## config.mk

```make
export PLATFORM = asap7
export DESIGN_NAME = wb_sched
export DESIGN_NICKNAME = d
export VERILOG_FILES = /design/src/rtl/wb_pkg.sv /design/src/rtl/wb_hold.sv /design/src/rtl/wb_sched.sv
export SDC_FILE = /design/constraint.sdc
export NUM_CORES = 1
export LEC_CHECK = 0
export BUFFER_PORTS_ARGS = -buffer_cell BUFx2_ASAP7_75t_R
export CORE_ASPECT_RATIO = 1.1
export CORE_MARGIN = 1
export CORE_UTILIZATION = 35
export CORNER = BC
export DETAILED_ROUTE_END_ITERATION = 8
export GPL_ROUTABILITY_DRIVEN = 0
export PLACE_DENSITY_LB_ADDON = 0.3
export SLEW_MARGIN = 20
export SYNTH_ARGS = -nofsm -noshare
export SYNTH_HDL_FRONTEND = slang
export SYNTH_HIERARCHICAL = 1
export SYNTH_MINIMUM_KEEP_SIZE = 0
export SYNTH_SLANG_ARGS = --single-unit
```

## constraint.sdc

```tcl
# times in ps, capacitances in fF
create_clock -name clk -period 490 [get_ports clk]
set_input_delay 49 -clock clk [delete_from_list [all_inputs] [get_ports clk]]
set_output_delay 49 -clock clk [all_outputs]
set_load 10 [all_outputs]
```

## src/rtl/wb_pkg.sv

```systemverilog
// ============================================================================
// wb_pkg : shared types and constants for the write-back scheduler
// Rev 1.0
// ============================================================================
`default_nettype none

package wb_pkg;

  localparam int WB_DW = 16;
  localparam int WB_AW = 3;

  localparam logic [WB_AW-1:0] PC_ADDR = 3'd3;

  localparam logic SRC_ALU = 1'b0;
  localparam logic SRC_MEM = 1'b1;

  typedef struct packed {
    logic [WB_AW-1:0] addr;
    logic [WB_DW-1:0] data;
    logic [WB_DW-1:0] flags;
    logic             wf;
  } wb_beat_t;

endpackage

`default_nettype wire

```

## src/rtl/wb_hold.sv

```systemverilog
// ============================================================================
// wb_hold : one-entry buffer parking a memory beat that lost arbitration
// Rev 1.0
// ============================================================================
`default_nettype none

module wb_hold
  import wb_pkg::*;
(
  input  logic     clk,
  input  logic     rst,
  input  logic     load_i,
  input  logic     drain_i,
  input  wb_beat_t beat_i,
  output logic     full_o,
  output wb_beat_t beat_o
);

  logic     full_q, full_d;
  wb_beat_t beat_q, beat_d;

  // Load only happens while empty and drain only while full, so they never overlap.
  always_comb begin
    full_d = full_q;
    beat_d = beat_q;
    if (load_i) begin
      full_d = 1'b1;
      beat_d = beat_i;
    end else if (drain_i) begin
      full_d = 1'b0;
    end
  end

  always_ff @(posedge clk or posedge rst) begin
    if (rst) begin
      full_q <= 1'b0;
      beat_q <= '0;
    end else begin
      full_q <= full_d;
      beat_q <= beat_d;
    end
  end

  assign full_o = full_q;
  assign beat_o = beat_q;

endmodule

`default_nettype wire

```

## src/rtl/wb_sched.sv

```systemverilog
// ============================================================================
// wb_sched : register scoreboard and ALU/memory write-back arbiter feeding
//            the single register-file write port
// Rev 1.0
// ============================================================================
`default_nettype none

module wb_sched
  import wb_pkg::*;
#(
  parameter int DW = 16,
  parameter int AW = 3
) (
  input  logic          clk,
  input  logic          rst,
  input  logic          iss_valid,
  output logic          iss_ready,
  input  logic [AW-1:0] iss_a_addr,
  input  logic [AW-1:0] iss_b_addr,
  input  logic [AW-1:0] iss_dest_addr,
  input  logic          iss_dest_wr,
  input  logic          alu_wb_valid,
  input  logic [AW-1:0] alu_wb_addr,
  input  logic [DW-1:0] alu_wb_data,
  input  logic [DW-1:0] alu_wb_flags,
  input  logic          alu_wb_wf,
  input  logic          mem_wb_valid,
  output logic          mem_wb_ready,
  input  logic [AW-1:0] mem_wb_addr,
  input  logic [DW-1:0] mem_wb_data,
  input  logic [DW-1:0] mem_wb_flags,
  input  logic          mem_wb_wf,
  output logic          dest_r_wr,
  output logic [AW-1:0] dest_r_addr,
  output logic [DW-1:0] alu_r,
  output logic          dest_w_flags,
  output logic [DW-1:0] alu_flags
);

  localparam int NREG = 1 << AW;

  logic [NREG-1:0] pending_q, pending_d;
  logic [NREG-1:0] w_clr, w_set, w_busy;
  logic            dest_r_wr_q, dest_r_wr_d;
  logic [AW-1:0]   dest_r_addr_q, dest_r_addr_d;
  logic [DW-1:0]   alu_r_q, alu_r_d;
  logic            dest_w_flags_q, dest_w_flags_d;
  logic [DW-1:0]   alu_flags_q, alu_flags_d;

  wb_beat_t w_alu_beat, w_mem_beat, w_hold_beat, w_win_beat;
  logic     w_hold_full, w_mem_acc, w_hold_load, w_hold_drain;
  logic     w_win, w_src;

  // Scoreboard: a bit being written back this cycle is free thanks to the RF bypass.
  assign w_clr  = dest_r_wr_q ? (pending_q & (NREG'(1) << dest_r_addr_q)) : '0;
  assign w_busy = pending_q & ~w_clr;

  assign iss_ready = ~rst & ~w_hold_full
                   & ~w_busy[iss_a_addr] & ~w_busy[iss_b_addr]
                   & ~(iss_dest_wr & w_busy[iss_dest_addr]);

  assign w_set = (iss_valid & iss_ready & iss_dest_wr && iss_dest_addr != PC_ADDR)
               ? (NREG'(1) << iss_dest_addr) : '0;

  // Set is OR'ed in after the clear so a same-cycle collision keeps the bit.
  assign pending_d = (pending_q & ~w_clr) | w_set;

  assign mem_wb_ready = ~w_hold_full;
  assign w_mem_acc    = mem_wb_valid & ~w_hold_full;
  assign w_hold_load  = alu_wb_valid & w_mem_acc;
  assign w_hold_drain = ~alu_wb_valid & w_hold_full;

  assign w_alu_beat = '{addr: alu_wb_addr, data: alu_wb_data, flags: alu_wb_flags, wf: alu_wb_wf};
  assign w_mem_beat = '{addr: mem_wb_addr, data: mem_wb_data, flags: mem_wb_flags, wf: mem_wb_wf};

  wb_hold u_hold (
    .clk     (clk),
    .rst     (rst),
    .load_i  (w_hold_load),
    .drain_i (w_hold_drain),
    .beat_i  (w_mem_beat),
    .full_o  (w_hold_full),
    .beat_o  (w_hold_beat)
  );

  // ALU always wins; on the memory side a parked beat goes ahead of a fresh one.
  assign w_src      = alu_wb_valid ? SRC_ALU : SRC_MEM;
  assign w_win      = alu_wb_valid | w_hold_full | w_mem_acc;
  assign w_win_beat = (w_src == SRC_ALU) ? w_alu_beat
                    : (w_hold_full ? w_hold_beat : w_mem_beat);

  always_comb begin
    dest_r_wr_d    = w_win;
    dest_w_flags_d = w_win & w_win_beat.wf;
    dest_r_addr_d  = dest_r_addr_q;
    alu_r_d        = alu_r_q;
    alu_flags_d    = alu_flags_q;
    if (w_win) begin
      dest_r_addr_d = w_win_beat.addr;
      alu_r_d       = w_win_beat.data;
      alu_flags_d   = w_win_beat.flags;
    end
  end

  always_ff @(posedge clk or posedge rst) begin
    if (rst) begin
      pending_q      <= '0;
      dest_r_wr_q    <= 1'b0;
      dest_r_addr_q  <= '0;
      alu_r_q        <= '0;
      dest_w_flags_q <= 1'b0;
      alu_flags_q    <= '0;
    end else begin
      pending_q      <= pending_d;
      dest_r_wr_q    <= dest_r_wr_d;
      dest_r_addr_q  <= dest_r_addr_d;
      alu_r_q        <= alu_r_d;
      dest_w_flags_q <= dest_w_flags_d;
      alu_flags_q    <= alu_flags_d;
    end
  end

  assign dest_r_wr    = dest_r_wr_q;
  assign dest_r_addr  = dest_r_addr_q;
  assign alu_r        = alu_r_q;
  assign dest_w_flags = dest_w_flags_q;
  assign alu_flags    = alu_flags_q;

endmodule

`default_nettype wire

```

==> metrics.md, run 1 <==
| Metric | Value |
|---|---|
| Outcome | `completed` |
| Overall power | `1.19 mW` |
| Dominant cell type by area after synthesis | `DFFASRHQNx1` |
| Reg2reg setup slack | `234 ps` |
| Most frequent cell after synthesis | `OA21x2` |
| Core area | `196 um2` |
| Vias in the first global route | `5062` |
| Worst-path maximum fanout | `7` |
| DRT iter0 DRCs | `180` |
| R2R depth | `7` |
| Worst-path cell chain | `AND2x4 > AND3x1 > OA221x2 > OR4x2 > AND2x2 > AND2x2 > BUFx2` |
| Clock buffer depth | `2` |
| Reg2reg end | `u_hold/beat_o[20]` |
| # IOs | `126` |
| Main area contributors after synthesis | `DFFASRHQNx1 (44%), OA21x2 (16%), OA22x2 (7.5%), INVx1 (5.7%), OR3x1 (4.8%)` |
| HPWL Detailed | `1140 um` |
| Via-per-instance ratio | `6.45` |
| Power per cell area | `13900 nW/um2` |
| Num CTS Buffers | `9` |
| Remaining DRCs | `0` |
| Netlist Area Pre-Place | `70.4 um2` |
| Layout fillers | `1054` |
| Clk sinks | `82` |
| Crit-path max cell delay | `65 ps` |
| CTS tree | `done` |
| Cells after Synth | `509` |
| Max-Cap Viols | `0` |
| Fmax | `2930 MHz` |
| Cell Int Power | `700 uW` |
| Row Count | `54` |
| Share of total power in the clock network | `13.4%` |
| Layout area overhead | `21.4%` |
| Ys async rst share | `100%` |
| Post_cts resized | `0` |
| Worst setup EP type | `primary output` |
| H-tree depth | `3` |
| GRT overflow | `0` |
| M4 WL | `104 um` |
| Logic gate share of total power | `49.9%` |
| Die W | `15.5 um` |
| DRT Pass-1 Iters | `4` |
| Final Hold Fails | `0` |
| Leakage | `41.4 nW` |
| Switching share of power | `41.0%` |
| Final nets | `783` |
| Synth warnings | `33` |
| Period utilization | `69.6%` |
| Relative slew slack | `44.1%` |
| Drt wl/cell | `2.00 um` |
| Post-DRT Antenna Nets | `0` |
| Die Height | `16.9 um` |
| Crit-path slowest cell | `DFFASRHQNx1` |
| Critical path class | `flip-flop to primary output` |
| Seq/Total Area, Yosys | `44.2%` |
| Pin count of the biggest net entering global routing | `74` |
| Final Util | `43.6%` |
| N_diodes | `0` |
| Min cycle time layout | `341 ps` |
| VDD IR max | `3.41 mV` |
| Vias | `5219` |
| First-pass GRT wire length | `2560 um` |
| M3 wire len | `777 um` |
| Gr usage total | `7.68%` |
| Slew @ Worst Pin | `179 ps` |
| Initial core utilization | `35.9%` |
| Primary FF master, synth | `DFFASRHQNx1` |
| Number of synthesized register bits | `82` |
| M2 wire length | `634 um` |
| Syn Area/Cell | `0.138 um2` |
| Share of post-route cells with drive strength above 1 | `46.8%` |
| Worst EP arrival | `292 ps` |
| Top-area cell type share of the netlist area | `44.2%` |
| Sw Pwr | `486 uW` |
| Final setup violating endpoints | `0` |
| Root Driver | `BUFx4` |
| Insertion delay to the later sink of the worst-skew pair | `48 ps` |
| Startpoint types | `flip-flop` |
| PortBufs | `125` |
| Unrepaired setup endpoints after global routing | `false` |
| Most Frequent Cell on Critical Path | `AND2x2` |
| CTS clk-pin slew, worst paths | `20 ps` |
| Total setup buffers inserted after CTS | `0` |
| Hold Buf Count CTS | `0` |
| Die area | `262 um2` |
| Max Clock Skew | `2.89 ps` |
| HP Class | `primary input to asynchronous set/reset pin` |
| Max-slew violations | `0` |
| Total wire length | `1620 um` |
| Required time worst endpoint | `441 ps` |
| RR Startpoint | `u_hold/full_o` |
| TNS Setup | `0 ps` |
| Yosys cell types | `36` |
| Top cells by count, synth | `OA21x2 (107), INVx1 (91), DFFASRHQNx1 (82)` |
| Sequential power share | `36.7%` |
==> final cells by class <==
cell class,instances,area [um2],area share [%]
timing repair buffer,132,10.0,11.7
inverter,95,4.27,5.00
sequential,82,31.1,36.4
tie,82,3.59,4.20
clock buffer,12,1.34,1.57
tap,108,3.15,3.69
clock inverter,4,0.306,0.358
multi-input combinational,294,31.7,37.1
==> power by group through the flow <==
| stage | combinational [mW] | clock (mW) | sequential [mW] |
|---|---|---|---|
| floorplan | 0.524 | 0 | 0.432 |
| global placement | 0.588 | 0 | 0.442 |
| detailed placement | 0.592 | 0 | 0.445 |
| CTS | 0.594 | 0.162 | 0.437 |
| global route | 0.618 | 0.170 | 0.440 |
| finish | 0.592 | 0.159 | 0.436 |
==> worst max-delay path by stage <==
stage	start	end	cells past startpoint
after floorplan	dest_r_wr	iss_ready	7
after global placement	dest_r_addr[0]	iss_ready	7
after detailed placement	dest_r_addr[0]	iss_ready	7
after CTS	dest_r_addr[0]	iss_ready	7
after global routing	dest_r_addr[0]	iss_ready	7
final	dest_r_addr[0]	iss_ready	7
==> worst max-delay path: cells and delay by family, from the launching register on <==
| family | cells | cell delay (ps) |
|---|---|---|
| AND/OR/NAND/NOR | 5 | 123 |
| AO/OA/AOI/OAI | 1 | 28 |
| flip-flops | 1 | 65 |
| buffers and inverters | 1 | 24 |
==> registers in the layout, summed over array words and instances (netlist names) <==
register	cells
u_hold/beat_o	36
alu_flags	16
alu_r	16
pending_q	8
dest_r_addr	3
dest_r_wr	1
dest_w_flags	1
u_hold/full_o	1
==> metal layers <==
metal  GRT usage (%)  vias to the layer above  part of all wire, %
M1                 -                     1997                    -
M2              17.0                     2873                   39
M3              15.0                      265                   48
M4              1.91                       84                  6.4
M5              3.81                        0                  6.1
M6                 0                        0                    0
M7                 0                        -                    0
==> cell usage in the layout, fill, tap and decap left out, types with 2 or more instances in the layout <==
master / count
BUFx4: 9
AND2x2: 6
BUFx12: 2
OA21x2: 107
AND3x1: 10
TIEHIx1: 82
NOR2x1: 7
NAND3x1: 3
BUFx3: 5
OA221x2: 2
INVx2: 2
DFFASRHQNx1: 82
BUFx8: 2
OR2x2: 4
OR3x1: 39
OA22x2: 36
BUFx2: 126
AO211x2: 2
INVx1: 91
NAND2x1: 38
AO21x1: 7
OA211x2: 8
AO31x2: 4
AND4x1: 7
AOI21x1: 3
INVx3: 4
OR4x2: 2
==> stage by stage <==
stage               setup slack, ps  hold WS [ps]  std cells  instance area (um2)
floorplan                       221          37.0        589                 73.9
global placement                206          38.4        791                 83.3
detailed placement              205          38.5        791                 83.3
CTS                             148          11.3        807                 85.0
global route                    141          7.87        809                 85.4
finish                          149          10.3        809                 85.4
==> cell families (layout without fill, tap and decap cells) <==
group | count (synthesis) | count (layout) | share of synthesized area, %
buffers and inverters | 131 | 243 | 10.7
AND/OR/NAND/NOR | 120 | 120 | 15.7
flip-flops | 82 | 82 | 44.2
AO/OA/AOI/OAI | 174 | 174 | 29.3
other | 2 | 82 | 0.124
No activity file was read; power rests on OpenSTA's default activity.
==> run 2: changes to the inputs <==
Clock period 490 ps to 290 ps, I/O delays scaled along.
==> run 2 against run 1 <==
Final area is 5.3% higher. Core utilization rose by 2.3 points. Total power increased by 75%. Clock skew barely moved. Sequential share of layout area decreased by 1.8 points. Via count up 6.2%. Critical path depth is 1 higher. Register-to-register slack got worse by 180 ps. Clock-buffer cell count is 1 higher. Critical path type unchanged. Critical endpoint unchanged. Largest cell class unchanged.
==> metrics.md, run 2 (synthesized netlist as in run 1, its figures left out) <==
| Metric | Value |
|---|---|
| Outcome | `completed` |
| Initial core utilization | `35.9% (unchanged)` |
| Critical path class | `flip-flop to primary output` |
| Gr usage total | `7.81% (+0.13 points)` |
| Final worst setup slack | `4.42 ps (-145 ps)` |
| Row Count | `54 (unchanged)` |
| Crit-path slowest cell | `DFFASRHQNx1` |
| Unrepaired setup endpoints after global routing | `true` |
| Required time worst endpoint | `261 ps (-180 ps)` |
| Slew @ Worst Pin | `126 ps (-52.5 ps)` |
| Final setup violating endpoints | `0 (unchanged)` |
| GRT overflow | `0 (unchanged)` |
| Max-slew violations | `0 (unchanged)` |
| Leakage | `44.7 nW (+8.0%)` |
| Via-per-instance ratio | `6.42 (-0.52%)` |
| Period utilization | `98.5%` |
| Max Clock Skew | `2.88 ps (-0.00512 ps)` |
| Core area | `196 um2 (unchanged)` |
| CTS tree | `done` |
| Worst-path cell chain | `BUFx3 > NOR2x2 > AO31x2 > OA221x2 > AO211x2 > OA211x2 > AND2x4 > BUFx12f` |
| H-tree depth | `3 (unchanged)` |
| Fmax | `3500 MHz` |
| Worst-path maximum fanout | `5 (-2)` |
| Min cycle time layout | `286 ps` |
| Design Area, Final | `90.0 um2 (+5.3%)` |
| First-pass GRT wire length | `2630 um (+2.7%)` |
| Final Hold Fails | `0 (unchanged)` |
| Total wire length | `1660 um (+2.5%)` |
| Startpoint types | `flip-flop` |
| N_diodes | `0 (unchanged)` |
| Crit-path max cell delay | `58 ps (-7 ps)` |
| Worst EP arrival | `257 ps (-35 ps)` |
| Pin count of the biggest net entering global routing | `74 (unchanged)` |
| Layout fillers | `1006 (-4.6%)` |
| Commonest non-fill, non-tap cell in the layout | `BUFx2` |
| DRT Pass-1 Iters | `4 (unchanged)` |
| Worst setup EP type | `primary output` |
| Post-DRT Antenna Nets | `0 (unchanged)` |
| Insertion delay to the later sink of the worst-skew pair | `48 ps (about the same)` |
| Vias in the first global route | `5324 (+5.2%)` |
| VDD IR max | `5.63 mV (+65%)` |
| Drt wl/cell | `1.92 um (-4.0%)` |
| Clock buffer depth | `2 (unchanged)` |
| CTS clk-pin slew, worst paths | `19 ps (about the same)` |
| TNS Setup | `0 ps (unchanged)` |
| Root Driver | `BUFx4` |
| Power per cell area | `23100 nW/um2 (+66%)` |
| Clk sinks | `82 (unchanged)` |
| Max reg flops | `36 (unchanged)` |
| PortBufs | `125 (unchanged)` |
| DRT iter0 DRCs | `112 (-38%)` |
| Vias | `5545 (+6.2%)` |
| Final Util | `45.9% (+2.3 points)` |
| Max-Cap Viols | `0 (unchanged)` |
| Die area | `262 um2 (unchanged)` |
| HP Class | `primary input to flip-flop` |
| Layout area overhead | `27.9%` |
| Final non-filler cell total | `864 (+6.8%)` |
| Die Height | `16.9 um (unchanged)` |
| Placed cell count | `796 (+0.63%)` |
| Post-place setup slack | `30.8 ps (-174 ps)` |
| Die W | `15.5 um (unchanged)` |
| Area after DPL | `83.8 um2 (+0.52%)` |
| Final hold slack | `3.68 ps (-6.62 ps)` |
| HPWL Detailed | `1220 um (+6.3%)` |
| Final nets | `838 (+7.0%)` |
| Remaining DRCs | `0 (unchanged)` |
| Relative slew slack | `60.5% (+16 points)` |
| Share of post-route cells with drive strength above 1 | `51.2% (+4.4 points)` |
| Most frequent cells in the layout | `BUFx2 (164), OA21x2 (107), INVx1 (91), DFFASRHQNx1 (82), TIEHIx1 (82)` |
| Overall power | `2.08 mW (+75%)` |
| # IOs | `126 (unchanged)` |
| Num CTS Buffers | `9 (unchanged)` |
==> run 2: changes by cell type in the layout (fill, tap and decap cells not counted), sizes merged <==
cell,previous run,this run
BUF,144,200
INV,99,98
==> run 2: layer usage <==
| layer | wire, um | share of wire [%] | global-route usage (%) | vias up |
|---|---|---|---|---|
| M1 | - | - | - | 2107 |
| M6 | 0 | 0 | 0 | 0 |
| M3 | 831 | 50 | 16.0 | 305 |
| M7 | 0 | 0 | 0 | - |
| M2 | 632 | 38 | 17.1 | 3050 |
| M5 | 84 | 5.1 | 3.42 | 0 |
| M4 | 109 | 6.6 | 1.63 | 83 |
==> run 2: where the power goes <==
part | internal (mW) | switching [mW] | total [mW]
Combinational | 0.470 | 0.587 | 1.06
Sequential | 0.633 | 0.0964 | 0.729
Clock | 0.138 | 0.151 | 0.289
==> run 2: worst paths after layout <==
kind / from / endpoint / slack (ps) / cells after the start
setup / recovery: dest_r_addr[0] / iss_ready / 4 / 8
max in group asynchronous: rst / u_hold/beat_o[3] / 195 / 4
min in group asynchronous: rst / alu_r[15] / 11 / 3
hold reg to reg: u_hold/full_o / u_hold/full_o / 38 / 1
setup reg to reg: dest_r_addr[0] / pending_q[4] / 52 / 7
hold / removal: alu_wb_data[8] / alu_r[8] / 4 / 3
==> run 2: cell type report <==
| type | count | area, um2 | area share [%] |
|---|---|---|---|
| Multi-Input combinational cell | 294 | 31.8 | 35.4 |
| Clock inverter | 3 | 0.248 | 0.275 |
| Sequential cell | 82 | 31.1 | 34.5 |
| Timing Repair Buffer | 187 | 14.2 | 15.8 |
| Clock buffer | 13 | 1.57 | 1.75 |
| Inverter | 95 | 4.27 | 4.75 |
| Tie cell | 82 | 3.59 | 3.99 |
| Tap cell | 108 | 3.15 | 3.50 |
==> run 2: critical path: cells and delay by family, from the launching register on <==
kind / cells / cell delay [ps]
buffers and inverters: 2 / 34
flip-flops: 1 / 58
AO/OA/AOI/OAI: 4 / 90
AND/OR/NAND/NOR: 2 / 24
==> run 2: repair_timing <==
action                     CTS  global route
pin swaps                    4            10
resized for setup            6             3
hold endpoints to repair    51             0
hold buffers                39             0
setup endpoints to repair    1             1
setup buffers               10             3
==> run 3: changes to the inputs <==
Settings changed: CORE_UTILIZATION 35 to 50, SETUP_SLACK_MARGIN from default to 30.0.
==> run 3 against run 2 <==
Via count fell by 0.29%. Final area fell by 0.65%. Clock skew fell by 0.083 ps. Critical path depth fell by 1. Clock-buffer cell count fell by 1. Critical endpoint unchanged. Largest cell class unchanged. Largest power group unchanged.
==> metrics.md, run 3 (synthesized netlist as in run 1, its figures left out) <==
| Metric | Value |
|---|---|
| N_diodes | `0 (unchanged)` |
| Remaining DRCs | `0 (unchanged)` |
| Max-Cap Viols | `0 (unchanged)` |
| CTS tree | `done` |
| Clk sinks | `82 (unchanged)` |
| Overall power | `2.05 mW (-1.4%)` |
| Share of total power in the clock network | `12.6% (-1.3 points)` |
| Worst EP arrival | `255 ps (-2 ps)` |
| Crit-path slowest cell | `DFFASRHQNx1` |
| H-tree depth | `3 (unchanged)` |
| Unrepaired setup endpoints after global routing | `true` |
| Crit-path max cell delay | `61 ps (+3 ps)` |
| Final nets | `840 (+0.24%)` |
| Insertion delay to the later sink of the worst-skew pair | `48 ps (about the same)` |
| Row Count | `45 (-17%)` |
| Core area | `136 um2 (-30%)` |
| Die area | `192 um2 (-27%)` |
| Most frequent cells in the layout | `BUFx2 (166), OA21x2 (107), INVx1 (90), DFFASRHQNx1 (82), TIEHIx1 (82)` |
| Switching share of power | `40.8% (+0.59 points)` |
| Power per cell area | `22900 nW/um2 (-0.72%)` |
| Initial core utilization | `51.6% (+16 points)` |
| Post-DRT Antenna Nets | `0 (unchanged)` |
| Share of post-route cells with drive strength above 1 | `51.3% (+0.13 points)` |
| Max reg flops | `36 (unchanged)` |
| HPWL Detailed | `1110 um (-9.1%)` |
| Period utilization | `97.8% (-0.69 points)` |
| DRT iter0 DRCs | `138 (+23%)` |
| Layout fillers | `724 (-28%)` |
| Drt wl/cell | `1.83 um (-4.6%)` |
| Die W | `13.3 um (-14%)` |
| Min cycle time layout | `284 ps (-2.00 ps)` |
| Commonest non-fill, non-tap cell in the layout | `BUFx2` |
| Sw Pwr | `835 uW (about the same)` |
| Leakage | `44.6 nW (-0.30%)` |
| Startpoint types | `flip-flop` |
| Required time worst endpoint | `261 ps (about the same)` |
| Vias | `5529 (-0.29%)` |
| Root Driver | `BUFx4` |
| Logic gate share of total power | `51.7% (+0.8 points)` |
| VDD IR max | `9.34 mV (+66%)` |
| First-pass GRT wire length | `2500 um (-4.8%)` |
| Outcome | `completed` |
| Pin count of the biggest net entering global routing | `74 (unchanged)` |
| Die Height | `14.4 um (-14%)` |
| Footprint of the multi-input gates | `31.8 um2 (unchanged)` |
| Max-slew violations | `0 (unchanged)` |
| Vias in the first global route | `5377 (+1.0%)` |
| Final Hold Fails | `0 (unchanged)` |
| Slew @ Worst Pin | `139 ps (+12.2 ps)` |
| Cell Int Power | `1.21 mW (-2.3%)` |
| Layout area overhead | `27.0%` |
| Placed cell count | `778 (-2.3%)` |
| Worst setup EP type | `primary output` |
| Worst-path maximum fanout | `5 (unchanged)` |
| Critical path class | `flip-flop to primary output` |
| Seq. cell area | `31.1 um2 (unchanged)` |
| Final setup violating endpoints | `0 (unchanged)` |
| Fmax | `3530 MHz (+0.71%)` |
| Max Clock Skew | `2.80 ps (-0.0830 ps)` |
| Final non-filler cell total | `848 (-1.9%)` |
| DRT Pass-1 Iters | `4 (unchanged)` |
| Via-per-instance ratio | `6.52 (+1.6%)` |
| # IOs | `126 (unchanged)` |
| Gr usage total | `10.0% (+2.2 points)` |
| CTS clk-pin slew, worst paths | `19 ps (about the same)` |
| Clock buffer depth | `2 (unchanged)` |
| Relative slew slack | `56.7% (-3.8 points)` |
| Sequential power share | `35.7% (+0.6 points)` |
| Worst-path cell chain | `OR4x2 > NAND3x1 > OA21x2 > OA211x2 > OA211x2 > AND2x4 > BUFx12f` |
| Most Frequent Cell on Critical Path | `OA211x2` |
| GRT overflow | `0 (unchanged)` |
| Num CTS Buffers | `9 (unchanged)` |
| PortBufs | `125 (unchanged)` |
| Total wire length | `1550 um (-6.3%)` |
| HP Class | `primary input to flip-flop` |
run 3: cell count changes in the layout (fill, tap and decap cells not counted):
cell,change
BUFx2,+2
INVx2,+1
INVx1,-1
NOR2x1,+1
INVx3,+1
AND2x4,+1
BUFx8,-1
BUFx4f,+1
BUFx12,-1
NOR2x2,-1
AND2x2,-1
run 3: repair_timing:
action | CTS | global route
setup buffers | 13 | 1
resized for setup | 10 | 1
hold buffers | 38 | 2
pin swaps | 9 | 5
setup endpoints to repair | 2 | 2
hold endpoints to repair | 38 | 2
run 3: power by group through the flow:
stage                     clock (mW)  combinational, mW  sequential (mW)
after global placement             0              0.990            0.745
after CTS                      0.259               1.05            0.731
after floorplan                    0              0.886            0.731
after global routing           0.272               1.10            0.739
final                          0.257               1.06            0.731
after detailed placement           0              0.999            0.751
run 3: worst paths after layout:
check	from	endpoint	slack (ps)	depth (start not counted)
min	alu_wb_addr[2]	dest_r_addr[2]	3	3
min reg2reg	u_hold/full_o	u_hold/full_o	39	1
max reg2reg	u_hold/full_o	u_hold/beat_o[29]	49	6
min in group asynchronous	rst	alu_flags[0]	8	2
max	dest_r_addr[0]	iss_ready	6	7
max in group asynchronous	rst	u_hold/beat_o[30]	203	3
run 3: metal layers:
metal,vias up,routed length (um),global-route usage [%]
M7,-,0,0
M6,0,0,0
M5,0,83,4.40
M4,86,150,2.78
M3,377,758,20.0
M2,2955,559,22.0
M1,2111,-,-
run 3: final cells by class:
| cell class | count | share of cell area [%] |
|---|---|---|
| Clock buffer | 12 | 1.39 |
| Clock inverter | 4 | 0.359 |
| Inverter | 95 | 4.80 |
| Multi-Input combinational cell | 294 | 35.6 |
| Sequential cell | 82 | 34.8 |
| Tap cell | 90 | 2.94 |
| Tie cell | 82 | 4.01 |
| Timing Repair Buffer | 189 | 16.1 |
run 3: metrics by stage:
| stage | hold WS (ps) | setup TNS, ps | utilization [%] | instance area [um2] | worst slack (ps) |
|---|---|---|---|---|---|
| 2_1_floorplan | 33.4 | 0 | - | 73.9 | 40.8 |
| 3_3_place_gp | 38.1 | 0 | 61.0 | 83.2 | 32.8 |
| 3_5_place_dp | 38.4 | 0 | 61.0 | 83.2 | 30.5 |
| 4_1_cts | 1.74 | 0 | 65.3 | 89.1 | 6.67 |
| 5_1_grt | 0.0796 | -1.74 | 65.5 | 89.4 | -1.74 |
| 6_report | 2.70 | 0 | 65.5 | 89.4 | 6.42 |
run 3: worst max-delay path, delay by kind of cell (launching register included):
kind	cells	cell delay, ps
AND/OR/NAND/NOR	3	73
flip-flops	1	61
AO/OA/AOI/OAI	3	56
buffers and inverters	1	14
